--- config.mk ---
export PLATFORM = ihp-sg13g2
export DESIGN_NAME = irq_ctrl_flat
export DESIGN_NICKNAME = d
export VERILOG_FILES = /design/src/rtl/irq_ctrl_if.sv /design/src/rtl/irq_ctrl.sv /design/src/flat_wrapper.sv
export SDC_FILE = /design/constraint.sdc
export NUM_CORES = 1
export LEC_CHECK = 0
export ABC_CLOCK_PERIOD_IN_PS = 1650
export BUFFER_PORTS_ARGS = -buffer_cell sg13g2_buf_4
export CAP_MARGIN = 40
export CORE_MARGIN = 20
export CORE_UTILIZATION = 30
export CTS_CLUSTER_SIZE = 4
export DETAILED_ROUTE_END_ITERATION = 10
export GPL_TIMING_DRIVEN = 0
export PLACE_DENSITY_LB_ADDON = 0.25
export REMOVE_ABC_BUFFERS = 1
export SLEW_MARGIN = 20
export SYNTH_ARGS = -nofsm -noshare
export SYNTH_HDL_FRONTEND = slang
export SYNTH_SLANG_ARGS = --single-unit
--- constraint.sdc ---
create_clock -name clk -period 1.65 [get_ports clk]
set_input_delay 0.2475 -clock clk [delete_from_list [all_inputs] [get_ports clk]]
set_output_delay 0.2475 -clock clk [all_outputs]
set_load 0.03 [all_outputs]
--- src/rtl/irq_ctrl_if.sv ---
`default_nettype none
// +----------------------------------------------------------------------------+
// | Module      : irq_ctrl_if                                                  |
// | Description : Core-facing bus and interrupt handshake for irq_ctrl.        |
// | Revision    : 1.0 - initial release                                        |
// +----------------------------------------------------------------------------+
interface irq_ctrl_if;
  logic [3:0]  interrupt_vector;
  logic        interrupt_ack;
  logic [63:0] bus_address;
  logic [63:0] bus_write_data;
  logic        bus_write_enable;
  logic        bus_read_enable;
  logic [63:0] bus_read_data;

  modport master (
    input  interrupt_vector, bus_read_data,
    output interrupt_ack, bus_address, bus_write_data, bus_write_enable, bus_read_enable
  );

  modport slave (
    output interrupt_vector, bus_read_data,
    input  interrupt_ack, bus_address, bus_write_data, bus_write_enable, bus_read_enable
  );
endinterface
`default_nettype wire

--- src/rtl/irq_ctrl.sv ---
`default_nettype none
// +----------------------------------------------------------------------------+
// | Module      : irq_ctrl                                                     |
// | Description : Bus-mapped external interrupt controller, fixed priority.    |
// |               IRQ_LEVEL_EN selects level-tracking pending (default: edge). |
// | Revision    : 1.0 - initial release                                        |
// +----------------------------------------------------------------------------+
module irq_ctrl #(
  parameter int          NUM_SRC     = 4,
  parameter logic [63:0] BASE_ADDR   = 64'h0000_0C00_0000,
  parameter int          SYNC_STAGES = 2
) (
  input  logic               clk,
  input  logic               reset,
  input  logic [NUM_SRC-1:0] irq_src,
  irq_ctrl_if.slave          bus
);

  localparam logic [1:0] c_OFF_PENDING  = 2'd0;
  localparam logic [1:0] c_OFF_ENABLE   = 2'd1;
  localparam logic [1:0] c_OFF_CLAIM    = 2'd2;
  localparam logic [1:0] c_OFF_COMPLETE = 2'd3;

  typedef enum logic [1:0] {ST_IDLE = 2'd0, ST_REQ = 2'd1, ST_SERVICE = 2'd2} state_t;

  state_t             r_state;
  logic [3:0]         r_vector;
  logic [3:0]         r_in_service;
  logic [NUM_SRC-1:0] r_pending;
  logic [NUM_SRC-1:0] r_enable;
  logic [63:0]        r_rdata;
  logic [NUM_SRC-1:0] r_sync [SYNC_STAGES];

  logic               w_hit;
  logic [1:0]         w_off;
  logic               w_wr;
  logic               w_en_wr;
  logic               w_complete;
  logic [NUM_SRC-1:0] w_level;
  logic [NUM_SRC-1:0] w_active;
  logic [NUM_SRC-1:0] w_cur_mask;
  logic               w_cur_live;
  logic               w_claim;
  logic [3:0]         w_winner_id;
  logic [63:0]        w_rdata;

  always_ff @(posedge clk or posedge reset) begin
    if (reset) begin
      for (int s = 0; s < SYNC_STAGES; s++) r_sync[s] <= '0;
    end else begin
      r_sync[0] <= irq_src;
      for (int s = 1; s < SYNC_STAGES; s++) r_sync[s] <= r_sync[s-1];
    end
  end

  assign w_level    = r_sync[SYNC_STAGES-1];
  assign w_hit      = (bus.bus_address[63:5] == BASE_ADDR[63:5]) && (bus.bus_address[2:0] == 3'b000);
  assign w_off      = bus.bus_address[4:3];
  assign w_wr       = bus.bus_write_enable && w_hit;
  assign w_en_wr    = w_wr && (w_off == c_OFF_ENABLE);
  assign w_complete = w_wr && (w_off == c_OFF_COMPLETE) && (r_state == ST_SERVICE)
                      && (bus.bus_write_data == {60'd0, r_in_service});

  assign w_active   = r_pending & r_enable;
  // Mask of the source currently presented on the vector; only meaningful in REQ.
  assign w_cur_mask = NUM_SRC'(1) << (r_vector - 4'd1);
  assign w_cur_live = |(w_active & w_cur_mask);
  assign w_claim    = (r_state == ST_REQ) && w_cur_live && bus.interrupt_ack;

  always_comb begin
    w_winner_id = 4'd0;
    for (int i = NUM_SRC - 1; i >= 0; i--) begin
      if (w_active[i]) w_winner_id = 4'(i + 1);
    end
  end

`ifdef IRQ_LEVEL_EN
  always_ff @(posedge clk or posedge reset) begin
    if (reset) r_pending <= '0;
    else       r_pending <= w_level;
  end
`else
  logic [NUM_SRC-1:0] r_level_q;
  logic [NUM_SRC-1:0] w_rise;
  logic [NUM_SRC-1:0] w_w1c;
  logic [NUM_SRC-1:0] w_claim_mask;

  assign w_rise       = w_level & ~r_level_q;
  assign w_w1c        = (w_wr && (w_off == c_OFF_PENDING)) ? bus.bus_write_data[NUM_SRC-1:0] : '0;
  assign w_claim_mask = w_claim ? w_cur_mask : '0;

  // A fresh edge is OR-ed in after the clears so a coincident set wins.
  always_ff @(posedge clk or posedge reset) begin
    if (reset) begin
      r_level_q <= '0;
      r_pending <= '0;
    end else begin
      r_level_q <= w_level;
      r_pending <= (r_pending & ~w_w1c & ~w_claim_mask) | w_rise;
    end
  end
`endif

  always_ff @(posedge clk or posedge reset) begin
    if (reset)        r_enable <= '0;
    else if (w_en_wr) r_enable <= bus.bus_write_data[NUM_SRC-1:0];
  end

  always_comb begin
    w_rdata = 64'd0;
    if (w_hit) begin
      case (w_off)
        c_OFF_PENDING: w_rdata = 64'(r_pending);
        c_OFF_ENABLE:  w_rdata = 64'(r_enable);
        c_OFF_CLAIM:   w_rdata = 64'(r_in_service);
        default:       w_rdata = 64'd0;
      endcase
    end
  end

  always_ff @(posedge clk or posedge reset) begin
    if (reset)                    r_rdata <= 64'd0;
    else if (bus.bus_read_enable) r_rdata <= w_rdata;
  end

  always_ff @(posedge clk or posedge reset) begin
    if (reset) begin
      r_state      <= ST_IDLE;
      r_vector     <= 4'd0;
      r_in_service <= 4'd0;
    end else begin
      case (r_state)
        ST_IDLE: begin
          if (|w_active) begin
            r_vector <= w_winner_id;
            r_state  <= ST_REQ;
          end
        end
        ST_REQ: begin
          if (!w_cur_live) begin
            r_vector <= 4'd0;
            r_state  <= ST_IDLE;
          end else if (bus.interrupt_ack) begin
            r_in_service <= r_vector;
            r_vector     <= 4'd0;
            r_state      <= ST_SERVICE;
          end
        end
        ST_SERVICE: begin
          if (w_complete) begin
            r_in_service <= 4'd0;
            r_state      <= ST_IDLE;
          end
        end
        default: begin
          r_vector <= 4'd0;
          r_state  <= ST_IDLE;
        end
      endcase
    end
  end

  assign bus.interrupt_vector = r_vector;
  assign bus.bus_read_data    = r_rdata;

endmodule
`default_nettype wire
--- src/flat_wrapper.sv ---
// flat-port wrapper written by rule: the top's interface ports become plain ports
module irq_ctrl_flat 
#(
  parameter int          NUM_SRC     = 4,
  parameter logic [63:0] BASE_ADDR   = 64'h0000_0C00_0000,
  parameter int          SYNC_STAGES = 2
)
  (clk, reset, irq_src, bus_interrupt_vector, bus_bus_read_data, bus_interrupt_ack, bus_bus_address, bus_bus_write_data, bus_bus_write_enable, bus_bus_read_enable);
  irq_ctrl_if bus_i ();
  input  logic clk;
  input  logic reset;
  input  logic [NUM_SRC-1:0] irq_src;
  output wire logic [$bits(bus_i.interrupt_vector)-1:0] bus_interrupt_vector;
  output wire logic [$bits(bus_i.bus_read_data)-1:0] bus_bus_read_data;
  input wire logic [$bits(bus_i.interrupt_ack)-1:0] bus_interrupt_ack;
  input wire logic [$bits(bus_i.bus_address)-1:0] bus_bus_address;
  input wire logic [$bits(bus_i.bus_write_data)-1:0] bus_bus_write_data;
  input wire logic [$bits(bus_i.bus_write_enable)-1:0] bus_bus_write_enable;
  input wire logic [$bits(bus_i.bus_read_enable)-1:0] bus_bus_read_enable;
  assign bus_interrupt_vector = bus_i.interrupt_vector;
  assign bus_bus_read_data = bus_i.bus_read_data;
  assign bus_i.interrupt_ack = bus_interrupt_ack;
  assign bus_i.bus_address = bus_bus_address;
  assign bus_i.bus_write_data = bus_bus_write_data;
  assign bus_i.bus_write_enable = bus_bus_write_enable;
  assign bus_i.bus_read_enable = bus_bus_read_enable;
  irq_ctrl #(.NUM_SRC(NUM_SRC), .BASE_ADDR(BASE_ADDR), .SYNC_STAGES(SYNC_STAGES)) u_core (.clk(clk), .reset(reset), .irq_src(irq_src), .bus(bus_i));
endmodule
After elaboration in Yosys (flattened, before gate mapping). Cells that the tools add are included.

Flip-flop bits (word level): 94. Input bits: 137. Word-level logic and storage cells: 72. Output and inout bits: 68.

Add/subtract/negate cells: 1. Equal/unequal tests: 12. Bitwise logic cells: 10. Mux-type cells: 21. Reduce and logical (&&, ||, !) cells: 18. Shift-type cells: 1.

Operators with widths (count): equality test 64 x 4 -> 1 bit (1); two-way mux 64 bit (1); equality test 59 x 23 -> 1 bit, second input constant (1); two-way mux 4 bit (8); one-hot mux 4 bit (3 select lines) (2); bitwise AND 4 bit (5); two-way mux 3 bit (4); inverter 4 bit (3); logical AND 1 bit (9); two-way mux 2 bit (4); one-hot mux 4 bit (2 select lines) (1); OR reduction 4 bit (2); equality test 2 bit, second input constant (3); != test 2 x 1 -> 1 bit, second input constant (3); one-hot mux 2 bit (3 select lines) (1); AND reduction 3 bit (2); equality test 2 x 1 -> 1 bit, second input constant (2); logical NOT 2 bit (2); bitwise OR 4 bit (1); AND reduction 4 bit (1); << shifter 1 x 4 -> 4 bit, first input constant (1); subtractor 4 x 1 -> 4 bit, second input constant (1); logical NOT 3 bit (1); != test 3 bit, second input constant (1); other kinds (3) (3).

Longest topological paths before layout.
Depth after elaboration: 10. Gate-level depth with buffers: 6. Depth with buffers taken out: 6.

Worst setup path after synthesis. No wires, ideal clock.

Path type: input to register. From: in bus_bus_address[13]. To: reg u_core.r_enable[0]. Data required time: 1.532 ns. Path buffers: 0. Library setup time: 0.118 ns. Data arrival time: 1.216 ns. Path slack: 0.316 ns. Stages: 6. Path through: nor4_2 nand4_1 nor4_2 and3_1 nand3_1 mux2_1.

Cells in the longest elaborated chain, start to end: 4.

RTL lines: start: declaration (RTL line flat_wrapper.sv:16) `input wire logic [$bits(bus_i.bus_address)-1:0] bus_bus_address;`; equality test 59 x 23 -> 1 bit (RTL line irq_ctrl.sv:57) `assign w_hit = (bus.bus_address[63:5] == BASE_ADDR[63:5]) && (bus.bus_address[2:0] == 3'b000);`; logical AND 1 bit (RTL line irq_ctrl.sv:57); logical AND 1 bit (RTL line irq_ctrl.sv:59) `assign w_wr = bus.bus_write_enable && w_hit;`; logical AND 1 bit (RTL line irq_ctrl.sv:60) `assign w_en_wr = w_wr && (w_off == c_OFF_ENABLE);`; end signal: assignment (RTL line irq_ctrl.sv:106) `else if (w_en_wr) r_enable <= bus.bus_write_data[NUM_SRC-1:0];`; end: declaration (RTL line irq_ctrl.sv:30) `logic [NUM_SRC-1:0] r_enable;`.

No other way between the ends. A chain may end at the register's enable or synchronous reset.

Worst setup path after layout.
From: reg u_core.r_vector[1] (netlist: u_core.bus.interrupt_vector[1]). To: reg u_core.r_pending[1].

Cells in the longest elaborated chain, start to end: 10.

RTL lines: start: declaration (RTL line irq_ctrl.sv:27) `logic [3:0] r_vector;`; start signal: assignment (RTL line irq_ctrl.sv:135) `r_vector <= w_winner_id;`; subtractor 4 x 1 -> 4 bit * (RTL line irq_ctrl.sv:66) `assign w_cur_mask = NUM_SRC'(1) << (r_vector - 4'd1);`; << shifter 1 x 4 -> 4 bit * (RTL line irq_ctrl.sv:66); bitwise AND 4 bit (RTL line irq_ctrl.sv:67) `assign w_cur_live = |(w_active & w_cur_mask);`; OR reduction 4 bit (RTL line irq_ctrl.sv:67); logical AND 1 bit (2 in series) (RTL line irq_ctrl.sv:68) `assign w_claim = (r_state == ST_REQ) && w_cur_live && bus.interrupt_ack;`; two-way mux 4 bit * (RTL line irq_ctrl.sv:90) `assign w_claim_mask = w_claim ? w_cur_mask : '0;`; inverter 4 bit * (RTL line irq_ctrl.sv:99) `r_pending <= (r_pending & ~w_w1c & ~w_claim_mask) | w_rise;`; bitwise AND 4 bit * (RTL line irq_ctrl.sv:99); bitwise OR 4 bit * (RTL line irq_ctrl.sv:99); end signal: assignment (RTL line irq_ctrl.sv:99); end: declaration (RTL line irq_ctrl.sv:29) `logic [NUM_SRC-1:0] r_pending;`.

Every way passes the cells marked *; elsewhere a longest branch is shown, timed or not.

==> summary.md <==
| Metric | Value |
|---|---|
| Status | `completed` |
| Unique masters post-synth | `25` |
| Max rail drop VDD | `~3.4 mV` |
| Crit path time final | `1.45 ns` |
| Area Growth Syn to Fin | `62.3%` |
| Hold depth | `1` |
| Crit path capture type | `flop` |
| Share of cells above drive strength 1 | `0.385` |
| Metal4 WL post-DR | `135 µm` |
| Via/cell ratio | `~5` |
| Die Span X | `150 µm` |
| Routability congestion estimate | `0.630` |
| Setup ws final | `0.203 ns` |
| Num ports | `205` |
| Critical Path Fanout Max | `8` |
| Row count | `28` |
| Internal power | `around 1.4 mW` |
| Part of the cycle the worst path needs | `0.877` |
| Fmax | `691 MHz` |
| Clk slew on worst S/H paths | `about 0.040 ns` |
| # clock sinks | `32` |
| Crit start category | `flop` |
| First-pass DRT Iterations | `4` |
| Most frequent cells in the layout | `buf_4 (152), tielo (61), dfrbpq_1 (32), nor4_1 (25), o21ai_1 (20)` |
| GR Layer Usage Metal2 | `0.198` |
| Global route overflow | `0` |
| Hold WC Path Type | `input port to flop` |
| Setup tns final | `0 ns` |
| Fill cells | `between 600 and 700` |
| Tapcell Cnt | `0` |
| Post-cts sizing count | `0` |
| WL/cell | `30.4 µm` |
| Power share of the combinational group | `0.182` |
| CTS buffer count | `9` |
| First-pass GRT wire length | `approximately 18,000 µm` |
| IO buf count | `143` |
| Worst slack, placed | `about 0.073 ns` |
| WP data required | `1.75 ns` |
| Total of max-cap violations | `0` |
| PwrDens | `296 mW/mm²` |
| Register share of total power | `0.603` |
| Clock share of power | `0.215` |
| Post-DP Area | `around 0.0057 mm²` |
| CTS tree | `built` |
| Largest net degree at the start of global routing | `9` |
| Root buffer cell | `buf_4` |
| Grt Metal4 use | `0` |
| Post-DP HPWL | `between 10,000 and 15,000 µm` |
| Commonest non-fill, non-tap cell in the layout | `buf_4` |
| Via total after detailed routing | `2,035` |
| GRT Max-Usage Layer | `Metal2` |
| Syn Inst Count | `248` |
| Post-synthesis sequential area ratio | `0.436` |
| Setup bufs post-CTS | `0` |
| Routed length on Metal2 | `a little under 7000 µm` |
| Initial Utilization | `0.312` |
| Detailed Route Iter0 Violations | `135` |
| RSZ-0062 raised after global routing | `no` |
| Clk_skew | `0.00290 ns` |
| Longest Clk Path Bufs | `2` |
| DRC Markers | `0` |
| Net Sw Frac | `0.186` |
| Max-fanout violation count | `0` |
| Total GRT Usage | `0.0770` |
| Initial antenna violation count | `0` |
| Yosys top cell area share | `0.436` |
| Synth area leader | `dfrbpq_1` |
| Metal3 GRT Util | `0.119` |
| Slew headroom | `0.904` |
| # setup viols final | `0` |
| # H-tree levels | `3` |
| Max Slew Vio Count | `0` |
| # diodes | `0` |
| Net Switching | `0.322 mW` |
| Synth area leaders | `dfrbpq_1 (44%), buf_1 (12%), nor4_1 (7.6%)` |
| Die Y | `150 µm` |
| Reg-to-reg slack, setup | `0.20 ns` |
| Core ar. | `between 0.01 and 0.015 mm²` |
| Remaining antenna violation count after routing | `0` |
| Syn_area_per_cell | `14.5 µm²` |
| CP Class | `flop to flop` |
| Post-synthesis sequential element count | `32` |
| Leakage | `398 nW` |
| Fin util | `0.507` |
| Post-route cell area | `0.00584 mm²` |
| Vias in the first global route | `around 2,300` |
| Skew-Pair Late Insertion Delay | `roughly 0.22 ns` |
| FF-to-FF path depth | `7` |
| WP data arrival | `between 1.5 and 2 ns` |
| Cell area after synthesis | `0.00360 mm²` |
| Hold Fails Final Rpt | `0` |
| FF+latch area | `0.00157 mm²` |
| Final WL | `about 12,000 µm` |
| Yosys warnings | `1` |
| Die area | `0.0224 mm²` |
| Hold_buf cts | `0` |
| Slew @ Worst Pin | `0.242 ns` |
| Multi-input logic area | `0.00152 mm²` |
| Final net count | `544` |
| DR WL Metal3 | `5270 µm` |
-- per-layer routing --
layer,part of all wire,up-vias
Metal5,0,-
Metal2,0.56,902
Metal1,-,1107
Metal3,0.43,26
Metal4,0.011,0
-- cells by family after synthesis --
family / Yosys count / synth area share
xor+xnor: 3 / 0.0121
other cells: 1 / 0.00202
flops: 32 / 0.436
simple gates: 98 / 0.278
mux: 8 / 0.0403
buf+inv: 73 / 0.141
compound gates: 33 / 0.0912
-- flip-flops by register name, indices dropped and copies added, names as in the netlist --
signal and flops:
u_core.w_level 4, u_core.bus.interrupt_vector 3, u_core.r_state 2, u_core.bus.bus_read_data 4, u_core.r_enable 4, u_core.r_level_q 4, u_core.r_in_service 3, u_core.r_sync 4
u_core.r_pending 4
-- critical path: stages, from the launching register on --
cell and delay [ns]:
dfrbpq_1 0.20, buf_1 0.17, nor2b_1 0.16, a22oi_1 0.08
o21ai_1 0.22, nand3_1 0.27, o21ai_1 0.16, o21ai_1 0.07
-- area by class of cell --
| cell class | instances | area share |
|---|---|---|
| Clock buffer | 9 | 0.0224 |
| Inverter | 12 | 0.0112 |
| Multi-Input combinational cell | 142 | 0.260 |
| Sequential cell | 32 | 0.268 |
| Tie cell | 61 | 0.0758 |
| Timing Repair Buffer | 149 | 0.363 |
-- stage by stage --
step                      total power [mW]  cells  hold slack, ns
final                                 1.73    405           0.115
after detailed placement              1.36    396           0.184
after global placement                1.35    390           0.184
after floorplan                       1.17    247           0.184
after global routing                  1.79    405          0.0862
after CTS                             1.73    405           0.105
-- power groups by stage --
stage               registers (mW)  clock network, mW  logic [mW]
global route                  1.04              0.414       0.337
CTS                           1.04              0.384       0.308
floorplan                     1.05                  0       0.115
global placement              1.05                  0       0.301
detailed placement            1.05                  0       0.307
finish                        1.04              0.372       0.315
-- cells in the mapped netlist --
cell type,n
a21oi_1,2
nor2_1,11
or2_1,3
dfrbpq_1,32
or4_1,3
and3_1,1
tielo,1
and2_1,4
o21ai_1,20
inv_1,12
nand3b_1,1
nor3_1,2
a21o_1,5
xnor2_1,3
nor4_2,4
nand2_1,8
mux2_1,8
nor2b_1,4
and4_1,1
nor4_1,25
nand3_1,7
nand4_1,11
a22oi_1,6
buf_1,61
nand2b_1,13
-- final timing paths --
| path | start | end |
|---|---|---|
| min | irq_src[0] | u_core.r_sync[4] |
| min in group asynchronous | reset | u_core.w_level[0] |
| max in group asynchronous | reset | u_core.r_sync[7] |
| max reg2reg | u_core.bus.interrupt_vector[1] | u_core.r_pending[1] |
| min reg2reg | u_core.r_sync[5] | u_core.w_level[1] |
| max | u_core.bus.interrupt_vector[1] | u_core.r_pending[1] |
Power figures use the tool's default switching activity.
